[config.mk]
export PLATFORM = ihp-sg13g2
export DESIGN_NAME = uart_rx_engine_flat
export DESIGN_NICKNAME = d
export VERILOG_FILES = /design/src/rtl/uart_rx_engine_if.sv /design/src/rtl/uart_rx_engine.sv /design/src/flat_wrapper.sv
export SDC_FILE = /design/constraint.sdc
export NUM_CORES = 1
export LEC_CHECK = 0
export BUFFER_PORTS_ARGS = -buffer_cell sg13g2_buf_2
export CAP_MARGIN = 40
export CORE_UTILIZATION = 25
export CTS_CLUSTER_DIAMETER = 50
export DETAILED_ROUTE_END_ITERATION = 6
export SLEW_MARGIN = 10
export SYNTH_ARGS = -nofsm -noshare
export SYNTH_HDL_FRONTEND = slang
export SYNTH_SLANG_ARGS = --single-unit
[constraint.sdc]
create_clock -name clk -period 1.5 [get_ports clk]
set_input_delay 0.225 -clock clk [delete_from_list [all_inputs] [get_ports clk]]
set_output_delay 0.225 -clock clk [all_outputs]
set_load 0.03 [all_outputs]
[src/rtl/uart_rx_engine_if.sv]
// Read-side bus between the UART receive engine and the register interface.
interface uart_rx_engine_if;
    logic [7:0] rx_data;
    logic       rxrdy;
    logic       perr;
    logic       ferr;
    logic       ovf;
    logic       read;

    modport master (output rx_data, rxrdy, perr, ferr, ovf, input read);
    modport slave  (input rx_data, rxrdy, perr, ferr, ovf, output read);
endinterface

[src/rtl/uart_rx_engine.sv]
// UART receive engine: synchronizes RX, samples mid-bit, deframes start/data/parity/stop
// and presents the character with ready/parity/framing/overrun status.
module uart_rx_engine #(
    parameter int unsigned BIT_TIME_OVERRIDE = 0,
    parameter int unsigned HALF_MIN          = 2
) (
    input  logic              clk,
    input  logic              rst_n,
    input  logic [3:0]        baud_value_i,
    input  logic              eight_i,
    input  logic              pen_i,
    input  logic              ohel_i,
    input  logic              rx_i,
    uart_rx_engine_if.master  rd_if
);

    localparam int unsigned CNT_W = 19;
    localparam logic [CNT_W-1:0] OVR_K      = CNT_W'(BIT_TIME_OVERRIDE);
    localparam logic [CNT_W-1:0] HALF_MIN_K = CNT_W'(HALF_MIN);

    typedef enum logic [1:0] {IDLE, START, SHIFT, STOP} state_e;

    function automatic logic [CNT_W-1:0] table_k(input logic [3:0] b);
        logic [CNT_W-1:0] k;
        case (b)
            4'd0:    k = 19'd333333;
            4'd1:    k = 19'd83333;
            4'd2:    k = 19'd41667;
            4'd3:    k = 19'd20833;
            4'd4:    k = 19'd10417;
            4'd5:    k = 19'd5208;
            4'd6:    k = 19'd2604;
            4'd7:    k = 19'd1736;
            4'd8:    k = 19'd868;
            4'd9:    k = 19'd434;
            4'd10:   k = 19'd217;
            default: k = 19'd109;
        endcase
        return k;
    endfunction

    state_e           state_q;
    logic             sync1_q, sync2_q, hist_q;
    logic [1:0]       warm_q;
    logic [CNT_W-1:0] cnt_q, k_q;
    logic             eight_q, pen_q, ohel_q;
    logic [3:0]       idx_q;
    logic [8:0]       shift_q;
    logic [7:0]       rx_data_q;
    logic             rxrdy_q, perr_q, ferr_q, ovf_q;

    logic [CNT_W-1:0] k_d, half_d;
    logic             start_edge_c, expire_c, done_c, par_bit_c, perr_c;
    logic [3:0]       last_idx_c;
    logic [7:0]       data_c;

    always_comb begin
        k_d          = (BIT_TIME_OVERRIDE != 0) ? OVR_K : table_k(baud_value_i);
        half_d       = ((k_d >> 1) < HALF_MIN_K) ? HALF_MIN_K : (k_d >> 1);
        start_edge_c = hist_q & ~sync2_q;
        expire_c     = (cnt_q == 19'd1);
        last_idx_c   = (eight_q ? 4'd7 : 4'd6) + {3'b000, pen_q};
        data_c       = eight_q ? shift_q[7:0] : {1'b0, shift_q[6:0]};
        par_bit_c    = eight_q ? shift_q[8] : shift_q[7];
        perr_c       = pen_q & ((^data_c ^ par_bit_c) != ohel_q);
        done_c       = (state_q == STOP) & expire_c;
    end

    // History stays low until the synchronizer carries real line samples,
    // so a line already low at reset release cannot look like a start edge.
    always_ff @(posedge clk or negedge rst_n) begin
        if (!rst_n) begin
            state_q   <= IDLE;
            sync1_q   <= 1'b1;
            sync2_q   <= 1'b1;
            hist_q    <= 1'b0;
            warm_q    <= 2'b00;
            cnt_q     <= '0;
            k_q       <= '0;
            eight_q   <= 1'b0;
            pen_q     <= 1'b0;
            ohel_q    <= 1'b0;
            idx_q     <= '0;
            shift_q   <= '0;
            rx_data_q <= '0;
            rxrdy_q   <= 1'b0;
            perr_q    <= 1'b0;
            ferr_q    <= 1'b0;
            ovf_q     <= 1'b0;
        end else begin
            sync1_q <= rx_i;
            sync2_q <= sync1_q;
            warm_q  <= {warm_q[0], 1'b1};
            hist_q  <= warm_q[1] ? sync2_q : 1'b0;

            case (state_q)
                IDLE: begin
                    if (start_edge_c) begin
                        cnt_q   <= half_d;
                        k_q     <= k_d;
                        eight_q <= eight_i;
                        pen_q   <= pen_i;
                        ohel_q  <= ohel_i;
                        state_q <= START;
                    end
                end
                START: begin
                    if (!expire_c) begin
                        cnt_q <= cnt_q - 19'd1;
                    end else if (!sync2_q) begin
                        cnt_q   <= k_q;
                        idx_q   <= '0;
                        state_q <= SHIFT;
                    end else begin
                        state_q <= IDLE;
                    end
                end
                SHIFT: begin
                    if (!expire_c) begin
                        cnt_q <= cnt_q - 19'd1;
                    end else begin
                        shift_q[idx_q] <= sync2_q;
                        cnt_q          <= k_q;
                        if (idx_q == last_idx_c) state_q <= STOP;
                        else                     idx_q   <= idx_q + 4'd1;
                    end
                end
                STOP: begin
                    if (!expire_c) cnt_q   <= cnt_q - 19'd1;
                    else           state_q <= IDLE;
                end
                default: state_q <= IDLE;
            endcase

            // A completion outranks a read landing in the same cycle.
            if (done_c) begin
                rx_data_q <= data_c;
                ferr_q    <= ~sync2_q;
                perr_q    <= perr_c;
                ovf_q     <= rxrdy_q & ~rd_if.read;
                rxrdy_q   <= 1'b1;
            end else if (rd_if.read) begin
                rxrdy_q <= 1'b0;
                perr_q  <= 1'b0;
                ferr_q  <= 1'b0;
                ovf_q   <= 1'b0;
            end
        end
    end

    assign rd_if.rx_data = rx_data_q;
    assign rd_if.rxrdy   = rxrdy_q;
    assign rd_if.perr    = perr_q;
    assign rd_if.ferr    = ferr_q;
    assign rd_if.ovf     = ovf_q;

endmodule

[src/flat_wrapper.sv]
// flat-port wrapper written by rule: the top's interface ports become plain ports
module uart_rx_engine_flat 
#(
    parameter int unsigned BIT_TIME_OVERRIDE = 0,
    parameter int unsigned HALF_MIN          = 2
)
  (clk, rst_n, baud_value_i, eight_i, pen_i, ohel_i, rx_i, rd_if_rx_data, rd_if_rxrdy, rd_if_perr, rd_if_ferr, rd_if_ovf, rd_if_read);
  uart_rx_engine_if rd_if_i ();
  input  logic clk;
  input  logic rst_n;
  input  logic [3:0] baud_value_i;
  input  logic eight_i;
  input  logic pen_i;
  input  logic ohel_i;
  input  logic rx_i;
  output wire logic [$bits(rd_if_i.rx_data)-1:0] rd_if_rx_data;
  output wire logic [$bits(rd_if_i.rxrdy)-1:0] rd_if_rxrdy;
  output wire logic [$bits(rd_if_i.perr)-1:0] rd_if_perr;
  output wire logic [$bits(rd_if_i.ferr)-1:0] rd_if_ferr;
  output wire logic [$bits(rd_if_i.ovf)-1:0] rd_if_ovf;
  input wire logic [$bits(rd_if_i.read)-1:0] rd_if_read;
  assign rd_if_rx_data = rd_if_i.rx_data;
  assign rd_if_rxrdy = rd_if_i.rxrdy;
  assign rd_if_perr = rd_if_i.perr;
  assign rd_if_ferr = rd_if_i.ferr;
  assign rd_if_ovf = rd_if_i.ovf;
  assign rd_if_i.read = rd_if_read;
  uart_rx_engine #(.BIT_TIME_OVERRIDE(BIT_TIME_OVERRIDE), .HALF_MIN(HALF_MIN)) u_core (.clk(clk), .rst_n(rst_n), .baud_value_i(baud_value_i), .eight_i(eight_i), .pen_i(pen_i), .ohel_i(ohel_i), .rx_i(rx_i), .rd_if(rd_if_i));
endmodule
==> results of run 1 <==
[cells by family (layout without fill, tap and decap cells)]
logic type	after synthesis	count (layout)	share of synthesized area
other cells	1	1	0.0009493
mux	31	31	0.07357
xor+xnor	13	13	0.02468
buf+inv	59	149	0.06052
simple gates	197	197	0.2440
compound gates	98	98	0.1349
flops	72	72	0.4614
[timing repair]
| item | CTS | global route |
|---|---|---|
| resized for setup | 0 | 10 |
| setup buffers | 0 | 6 |
| endpoints found under the setup margin | 0 | 27 |
| endpoints found under the hold margin | 0 | 0 |
[power breakdown]
| group | internal (mW) | total, mW | switching [mW] |
|---|---|---|---|
| clock | 1.61 | 2.28 | 0.674 |
| combinational | 0.380 | 0.847 | 0.467 |
| sequential | 3.07 | 3.28 | 0.201 |
| total | 5.06 | 6.41 | 1.34 |
[synthesized netlist by cell type, drive strengths merged]
cell and instances:
nand3 16, xor2 6, or4 3, and4 3
tiehi 1, a221oi 11, and2 14, and3 3
nand2 36, mux2 31, a21oi 13, xnor2 7
a21o 10, nor3 21, dfrbpq 72, or2 8
nor2 33, nor4 8, nand2b 15, nand3b 8
o21ai 41, nor2b 11, nand4 16, a22oi 23
or3 2, buf 44, inv 15
[cell type report]
type | instances | area, um^2
clock buffers | 17 | 749.3
clock inverters | 8 | 43.55
fillers | 1963 | 20680
inverters | 15 | 81.65
multi-input cells | 339 | 3658
flip-flops and latches | 72 | 3533
tie cells | 1 | 7.258
repair buffers | 109 | 887.2
[path summary, 6_finish.rpt]
check                                    endpoint  slack, ns  depth (start not counted)
max in group asynchronous          u_core.k_q[14]       0.91                          3
worst max-delay path             u_core.cnt_q[14]       0.11                          7
worst min register to register   u_core.warm_q[1]       0.19                          0
worst min-delay path               u_core.sync1_q       0.04                          2
min in group asynchronous       u_core.shift_q[5]       0.11                          1
worst max register to register   u_core.cnt_q[14]       0.11                          7
[flip-flops by register name, indices dropped and copies added, names as in the netlist]
name                  cells
u_core.idx_q              4
u_core.sync2_q            1
u_core.hist_q             1
u_core.warm_q             2
u_core.rd_if.ovf          1
u_core.rd_if.perr         1
u_core.eight_q            1
u_core.k_q               18
u_core.pen_q              1
u_core.ohel_q             1
u_core.rd_if.rxrdy        1
u_core.cnt_q             19
u_core.sync1_q            1
u_core.rd_if.ferr         1
u_core.state_q            2
u_core.shift_q            9
u_core.rd_if.rx_data      8
[metal layers]
layer | wire length (um) | vias to the layer above | part of all wire
Metal1 | - | 1895 | -
Metal4 | 298 | 0 | 0.020
Metal5 | 0 | - | 0
Metal2 | 7663 | 1672 | 0.51
Metal3 | 7064 | 62 | 0.47
[worst register-to-register path: stages (launching register included)]
cell and delay [ns]:
dfrbpq_2 0.19, nor4_2 0.17, buf_2 0.12, and4_2 0.24, and3_2 0.24, buf_1 0.12, nand2_1 0.08, a22oi_1 0.10
[through the flow]
stage | cells | hold slack (ns) | area [um^2]
global placement | 530 | 0.1846 | 8098
CTS | 555 | 0.02711 | 8891
detailed placement | 530 | 0.1842 | 8098
finish | 561 | 0.03858 | 8960
floorplan | 471 | 0.1836 | 7646
global route | 561 | 0.02094 | 8960
==> out/metrics.cfg, run 1 <==
[floorplan]
nWellTaps=0
fp.dieW_um=209.9
start_util=0.2580
rows=45
ios=23
die_area_um2=44050
die_y_um=209.9
core_area_um2=29640

[timing]
fmax_mhz=718.5
relSlewSlack=0.8606
fin_ws_ns=0.1083
drv_fanout=1
fin_skew_ns=0.005568
fin_crit_ns=1.392
worst_pin_slew_ns=0.3494
rsz0062_at_grt=no
drv_slew=0
setup_viol=0
period_share=0.9278
hold_viol=0
tns_ns=0

[worst_setup_path]
crit_path_top_delay_cell=and4_2
crit_chain=nor4_2, buf_2, and4_2, and3_2, buf_1, nand2_1, a22oi_1
r2r-start=u_core.cnt_q[6]
crit_path_max_fanout=8
cp.arrival_ns=1.55
critPathCaptureType=flop
slowest_delay_ns=0.24
worstSetupPathType=flop to flop
crit_buf_inv=2
cp_data_required_time_ns=1.65
cp_top_family=simple AND/OR/NAND/NOR gates
startpoint=u_core.cnt_q[6]
worst_setup_path_start_kind=flop

[grt]
grt_use_metal3=0.07624
use_metal4=0
grt-busiest-layer=Metal2
gr-usage-all-layers=0.04570
grt_overflow=0
use_metal2=0.1100
grt_pass1_wl_mm=23.69
first_global_vias=3723
grt_max_degree=17
antenna_found_initial=0

[cts]
ctsHoldBuffers=0
clk_pin_slew_ns=0.03
cts_sinks=72
h-tree-depth=4
cts_made_buffers=17
cts_tree=done
insertion_delay_ns=0.29
clockRootBuffer=buf_8
cts_max_path_buffers=2

[flow_run]
drv_cap=0

[cells_and_area]
num_antenna_cells=0
area_delta_synth_final_pct=17.18
drive_above_1_share=0.1319
final_nets=566
final_common_cell=buf_1
final_cell_mix=buf_1, dfrbpq_1, o21ai_1
final_util=0.3023

[route]
drt-total-wl_mm=15.03
firstDrtPassIters=4
drtIter0Drc=154
vias_per_cell=6.469
drc=0
detail_route.wl_per_cell_um=26.79
vias=3629
ant_nets=0

[pwr]
p_leak_nw=1342
powerDensity_nw_per_um2=715.1
power_mw=6.407
peakVddDrop_uv=11660

[synthesis]
netlist_area_um2=7646
ys_seq_elements=72
ys_warn_count=1
ys_top_cells_by_area=dfrbpq_1, mux2_1, o21ai_1
synth_top_area_cell=dfrbpq_1
synth-seq-area-share=0.4614
ys_types=36
synth_nets=482
syn_avg_cell_area_um2=16.23
synth_cells=471
synth_top_area_frac=0.4614

[status]
violations=max-fanout violations
status=finished with violations

[place]
io_buffer_count=22
place_ws_ns=0.04945
gp_congestion=0.4754
dp.final_hpwl_mm=11.53

[hold_path]
hp-class=primary input to flop
min_from=rx_i

Note: power is estimated with default switching activity, not from simulation.
==> run 2, diff against run 1 <==
--- a/config.mk
+++ b/config.mk
@@ -10,7 +10,8 @@
 export CORE_UTILIZATION = 25
 export CTS_CLUSTER_DIAMETER = 50
 export DETAILED_ROUTE_END_ITERATION = 6
-export SLEW_MARGIN = 10
+export PLACE_DENSITY_LB_ADDON = 0.25
+export SLEW_MARGIN = 20
 export SYNTH_ARGS = -nofsm -noshare
 export SYNTH_HDL_FRONTEND = slang
 export SYNTH_SLANG_ARGS = --single-unit
==> run 2 against run 1 <==
  * The flow still finishes with violations (max-fanout violations)
  * Sequential power is essentially flat
  * Clock power hardly changed
  * Critical path depth up 1
  * Fmax fell by 2.2%
  * Critical endpoint is now u_core.cnt_q[9]
  * Critical path type unchanged
  * Cell count rose by 1.1%
==> out/metrics.cfg, run 2 (synthesis gave the netlist of run 1 again) <==
[worst_setup_path]
crit_path_top_delay_cell=or4_1
r2r-start=u_core.cnt_q[11]
cp_data_required_time_ns=1.67
worst_setup_path_start_kind=flop
worstSetupPathType=flop to flop
r2r-end=u_core.cnt_q[9]
crit_path_max_fanout=6
crit_chain=buf_1, or4_1, nor4_2, a21oi_2, buf_1, nor2_2, buf_8, a22oi_1
r2r_slack_ns=0.08
cpMostUsedCell=buf_1
slowest_delay_ns=0.28
critPathCaptureType=flop
r2r_cells=8
cp.arrival_ns=1.59

[place]
postPlaceCellArea_um2=8129
dp.final_hpwl_mm=12.66
gp_congestion=0.4838
io_buffer_count=22

[route]
detail_route.wl_per_cell_um=28.59
drt-total-wl_mm=16.21
firstDrtPassIters=4
vias_per_cell=6.490
drtIter0Drc=201
vias=3680
drc=0
ant_nets=0

[cells_and_area]
final_nets=572
area_delta_synth_final_pct=18.18
drive_above_1_share=0.1182
multiInputGateArea_um2=3660
seq_area_um2=3527
top_regs=u_core.cnt_q (19), u_core.k_q (18), u_core.shift_q (9)
num_antenna_cells=0
fillers=2005
fin_area_um2=9036
max_flop_register=u_core.cnt_q
largest_register_ffs=19
final_cell_mix=buf_1, dfrbpq_1, o21ai_1
final_common_cell=buf_1

[floorplan]
fp.dieW_um=209.9
die_y_um=209.9
die_area_um2=44050
nWellTaps=0
start_util=0.2580
ios=23
rows=45
core_area_um2=29640

[timing]
relSlewSlack=0.8434
rsz0062_at_grt=no
drv_fanout=1
fin_skew_ns=0.01190
fmax_mhz=702.4
worst_pin_slew_ns=0.3926
hold_viol=0
hold_ws_ns=0.06505
drv_slew=0
fin_crit_ns=1.424
period_share=0.9492
setup_viol=0

[hold_path]
hp-class=primary input to flop
hold_end=u_core.rd_if.ovf
min_path_cells=2
min_from=rd_if_read

[grt]
grt_max_degree=17
first_global_vias=3842
antenna_found_initial=0
grt_overflow=0
grt_pass1_wl_mm=25.70
gr-usage-all-layers=0.05042

[status]
status=finished with violations
violations=max-fanout violations

[cts]
cts_tree=done
cts_made_buffers=17
h-tree-depth=4
cts_max_path_buffers=2
clk_pin_slew_ns=0.03
clockRootBuffer=buf_8
insertion_delay_ns=0.30
cts_sinks=72

[flow_run]
drv_cap=0

[pwr]
p_leak_nw=1328
powerDensity_nw_per_um2=711.5
peakVddDrop_uv=10030

-- run 2: changes by cell type in the layout (fill, tap and decap cells not counted) --
cell	delta
buf_8	+3
buf_2	-4
nor3_2	-1
nor4_1	-1
buf_4	-2
nor4_2	+1
dlygate4sd3_1	+1
nor3_1	+1
and4_1	+1
dfrbpq_1	+3
and4_2	-1
buf_1	+8
dfrbpq_2	-3
-- run 2: worst max-delay path, delay by kind of cell, from the launching register on --
family          cells  cell delay [ns]
compound gates      2             0.22
simple gates        3             0.59
flops               1             0.18
buf+inv             3             0.33
-- run 2: layout make-up --
class	instances	area share
Multi-Input combinational cell	339	0.4050
Tie cell	1	0.0008032
Clock buffer	17	0.08293
Timing Repair Buffer	115	0.1070
Inverter	15	0.009036
Sequential cell	72	0.3904
Clock inverter	8	0.004819
-- run 2: repair_timing --
item                                   in CTS  in global routing
gates resized for setup                     2                  0
pin swaps                                   0                  5
endpoints found under the hold margin       0                  1
setup endpoints to repair                   9                 20
setup buffers                               0                  7
hold buffers                                0                  1
-- run 2: power breakdown --
group	switching, mW	internal [mW]
Combinational	0.459	0.379
Sequential	0.222	3.07
Clock	0.691	1.61
Total	1.37	5.06
-- run 2: worst max-delay path by stage --
stage,from,slack (ns),end
6_report,u_core.cnt_q[11],0.08,u_core.cnt_q[9]
5_1_grt,u_core.cnt_q[17],0.002,u_core.idx_q[3]
4_1_cts,u_core.cnt_q[17],0.04,u_core.idx_q[3]
3_5_place_dp,u_core.cnt_q[13],-0.04,u_core.cnt_q[2]
3_3_place_gp,u_core.cnt_q[13],-0.04,u_core.cnt_q[5]
2_1_floorplan,u_core.cnt_q[6],0.17,u_core.shift_q[0]
-- run 2: stage by stage --
step / setup TNS, ns / total power, mW / util / worst slack (ns) / cells
after detailed placement: -0.1588 / 4.128 / 0.2743 / -0.04436 / 534
after global routing: 0 / 6.699 / 0.3049 / 0.001959 / 567
final: 0 / 6.429 / 0.3049 / 0.07626 / 567
after CTS: 0 / 6.467 / 0.3014 / 0.04236 / 559
after floorplan: 0 / 3.850 / - / 0.1720 / 471
after global placement: -0.1461 / 4.107 / 0.2743 / -0.04401 / 534
-- run 2: metal layers --
layer / global-route usage / wire length, um / up-vias
Metal5: 0 / 26 / -
Metal2: 0.1186 / 8224 / 1693
Metal1: - / - / 1907
Metal3: 0.08533 / 7531 / 78
Metal4: 0.001197 / 430 / 2
==> run 3, diff against run 2 <==
--- a/config.mk
+++ b/config.mk
@@ -10,8 +10,10 @@
 export CORE_UTILIZATION = 25
 export CTS_CLUSTER_DIAMETER = 50
 export DETAILED_ROUTE_END_ITERATION = 6
+export HOLD_SLACK_MARGIN = 0.08
 export PLACE_DENSITY_LB_ADDON = 0.25
-export SLEW_MARGIN = 20
+export SKIP_LAST_GASP = 1
+export SLEW_MARGIN = 15
 export SYNTH_ARGS = -nofsm -noshare
 export SYNTH_HDL_FRONTEND = slang
 export SYNTH_SLANG_ARGS = --single-unit
==> run 3 against run 2 <==
  * Clock power about the same
  * Global-route usage about the same
  * Highest routed layer unchanged
  * Fmax decreased by 0.15%
  * Critical path type unchanged
  * Design area increased by 0.18%
  * Cell count increased by 0.18%
  * The run still ends with max-fanout violations unresolved
==> out/metrics.cfg, run 3 (synthesis gave the netlist of run 1 again) <==
[status]
status=finished with violations
violations=max-fanout violations

[route]
drt-total-wl_mm=16.22
drc=0
drtIter0Drc=181
firstDrtPassIters=4
vias_per_cell=6.460
detail_route.wl_per_cell_um=28.55
vias=3669
ant_nets=0

[cells_and_area]
final_common_cell=buf_1
max_flop_register=u_core.cnt_q
final_nets=573
area_delta_synth_final_pct=18.39
multiInputGateArea_um2=3660
fillers=2006
final_cell_mix=buf_1, dfrbpq_1, o21ai_1
final_util=0.3054
fin_area_um2=9052
seq_area_um2=3527
top_regs=u_core.cnt_q (19), u_core.k_q (18), u_core.shift_q (9)
largest_register_ffs=19
stdcell_count=568
drive_above_1_share=0.1180
num_antenna_cells=0

[timing]
rsz0062_at_grt=no
setup_viol=0
hold_viol=0
drv_slew=0
worst_pin_slew_ns=0.3790
drv_fanout=1
relSlewSlack=0.8488
tns_ns=0
fin_skew_ns=0.01209
fmax_mhz=701.3
period_share=0.9506
fin_crit_ns=1.426

[place]
io_buffer_count=22
postPlaceCellArea_um2=8129
dp.cells=534
gp_congestion=0.4838
dp.final_hpwl_mm=12.66

[floorplan]
ios=23
start_util=0.2580
rows=45
die_y_um=209.9
core_area_um2=29640
die_area_um2=44050
nWellTaps=0
fp.dieW_um=209.9

[cts]
clockRootBuffer=buf_8
cts_sinks=72
cts_made_buffers=17
cts_max_path_buffers=2
insertion_delay_ns=0.30
cts_tree=done
h-tree-depth=4
clk_pin_slew_ns=0.03

[worst_setup_path]
cp.arrival_ns=1.59
critPathCaptureType=flop
worstSetupPathType=flop to flop
startpoint=u_core.cnt_q[11]
r2r-start=u_core.cnt_q[11]
crit_path_max_fanout=6
worst_setup_path_start_kind=flop
cp_data_required_time_ns=1.66
r2r_slack_ns=0.07

[grt]
grt_overflow=0
gr-usage-all-layers=0.05044
grt_pass1_wl_mm=25.73
antenna_found_initial=0
grt_max_degree=17
first_global_vias=3853

[hold_path]
min_from=eight_i
hp-class=primary input to flop

[pwr]
peakVddDrop_uv=10030
power_mw=6.430
powerDensity_nw_per_um2=710.3
p_leak_nw=1327

[flow_run]
drv_cap=0

-- run 3: timing repair --
item / 4_1_cts / 5_1_grt
hold endpoints to repair: 2 / 0
hold buffers: 2 / 0
endpoints found under the setup margin: 9 / 20
setup buffers: 0 / 7
gates resized for setup: 2 / 0
pin swaps: 0 / 5
-- run 3: power by group --
part	switching, mW	internal (mW)
clock network	0.691	1.61
logic	0.460	0.380
registers	0.221	3.07
total	1.37	5.06
-- run 3: stage by stage --
| stage | worst slack [ns] | hold slack [ns] |
|---|---|---|
| 2_1_floorplan | 0.1720 | 0.1836 |
| 3_3_place_gp | -0.04401 | 0.1853 |
| 3_5_place_dp | -0.04436 | 0.1853 |
| 4_1_cts | 0.04236 | 0.1110 |
| 5_1_grt | 0.001959 | 0.1020 |
| 6_report | 0.07410 | 0.1261 |
-- run 3: final timing paths --
| check | cells after the start | end |
|---|---|---|
| min | 2 | u_core.eight_q |
| max | 8 | u_core.cnt_q[9] |
| min reg2reg | 0 | u_core.sync2_q |
| min in group asynchronous | 1 | u_core.k_q[9] |
| max reg2reg | 8 | u_core.cnt_q[9] |
| max in group asynchronous | 3 | u_core.cnt_q[10] |
-- run 3: area by class of cell --
class                   instances  share of cell area
flip-flops and latches         72              0.3897
tie cells                       1           0.0008018
clock buffers                  17             0.08278
inverters                      15            0.009020
multi-input cells             339              0.4043
repair buffers                116              0.1086
clock inverters                 8            0.004811
-- run 3: metal layers --
layer	track usage	share of wire	wire (um)
Metal5	0	0.0016	26
Metal2	0.1187	0.50	8160
Metal3	0.08533	0.46	7525
Metal4	0.001197	0.031	504
-- run 3: worst max-delay path: stages (launching register included) --
cell and delay [ns]:
dfrbpq_1 0.18, buf_1 0.11, or4_1 0.27, nor4_2 0.22
a21oi_2 0.15, buf_1 0.10, nor2_2 0.09, buf_8 0.11
a22oi_1 0.07
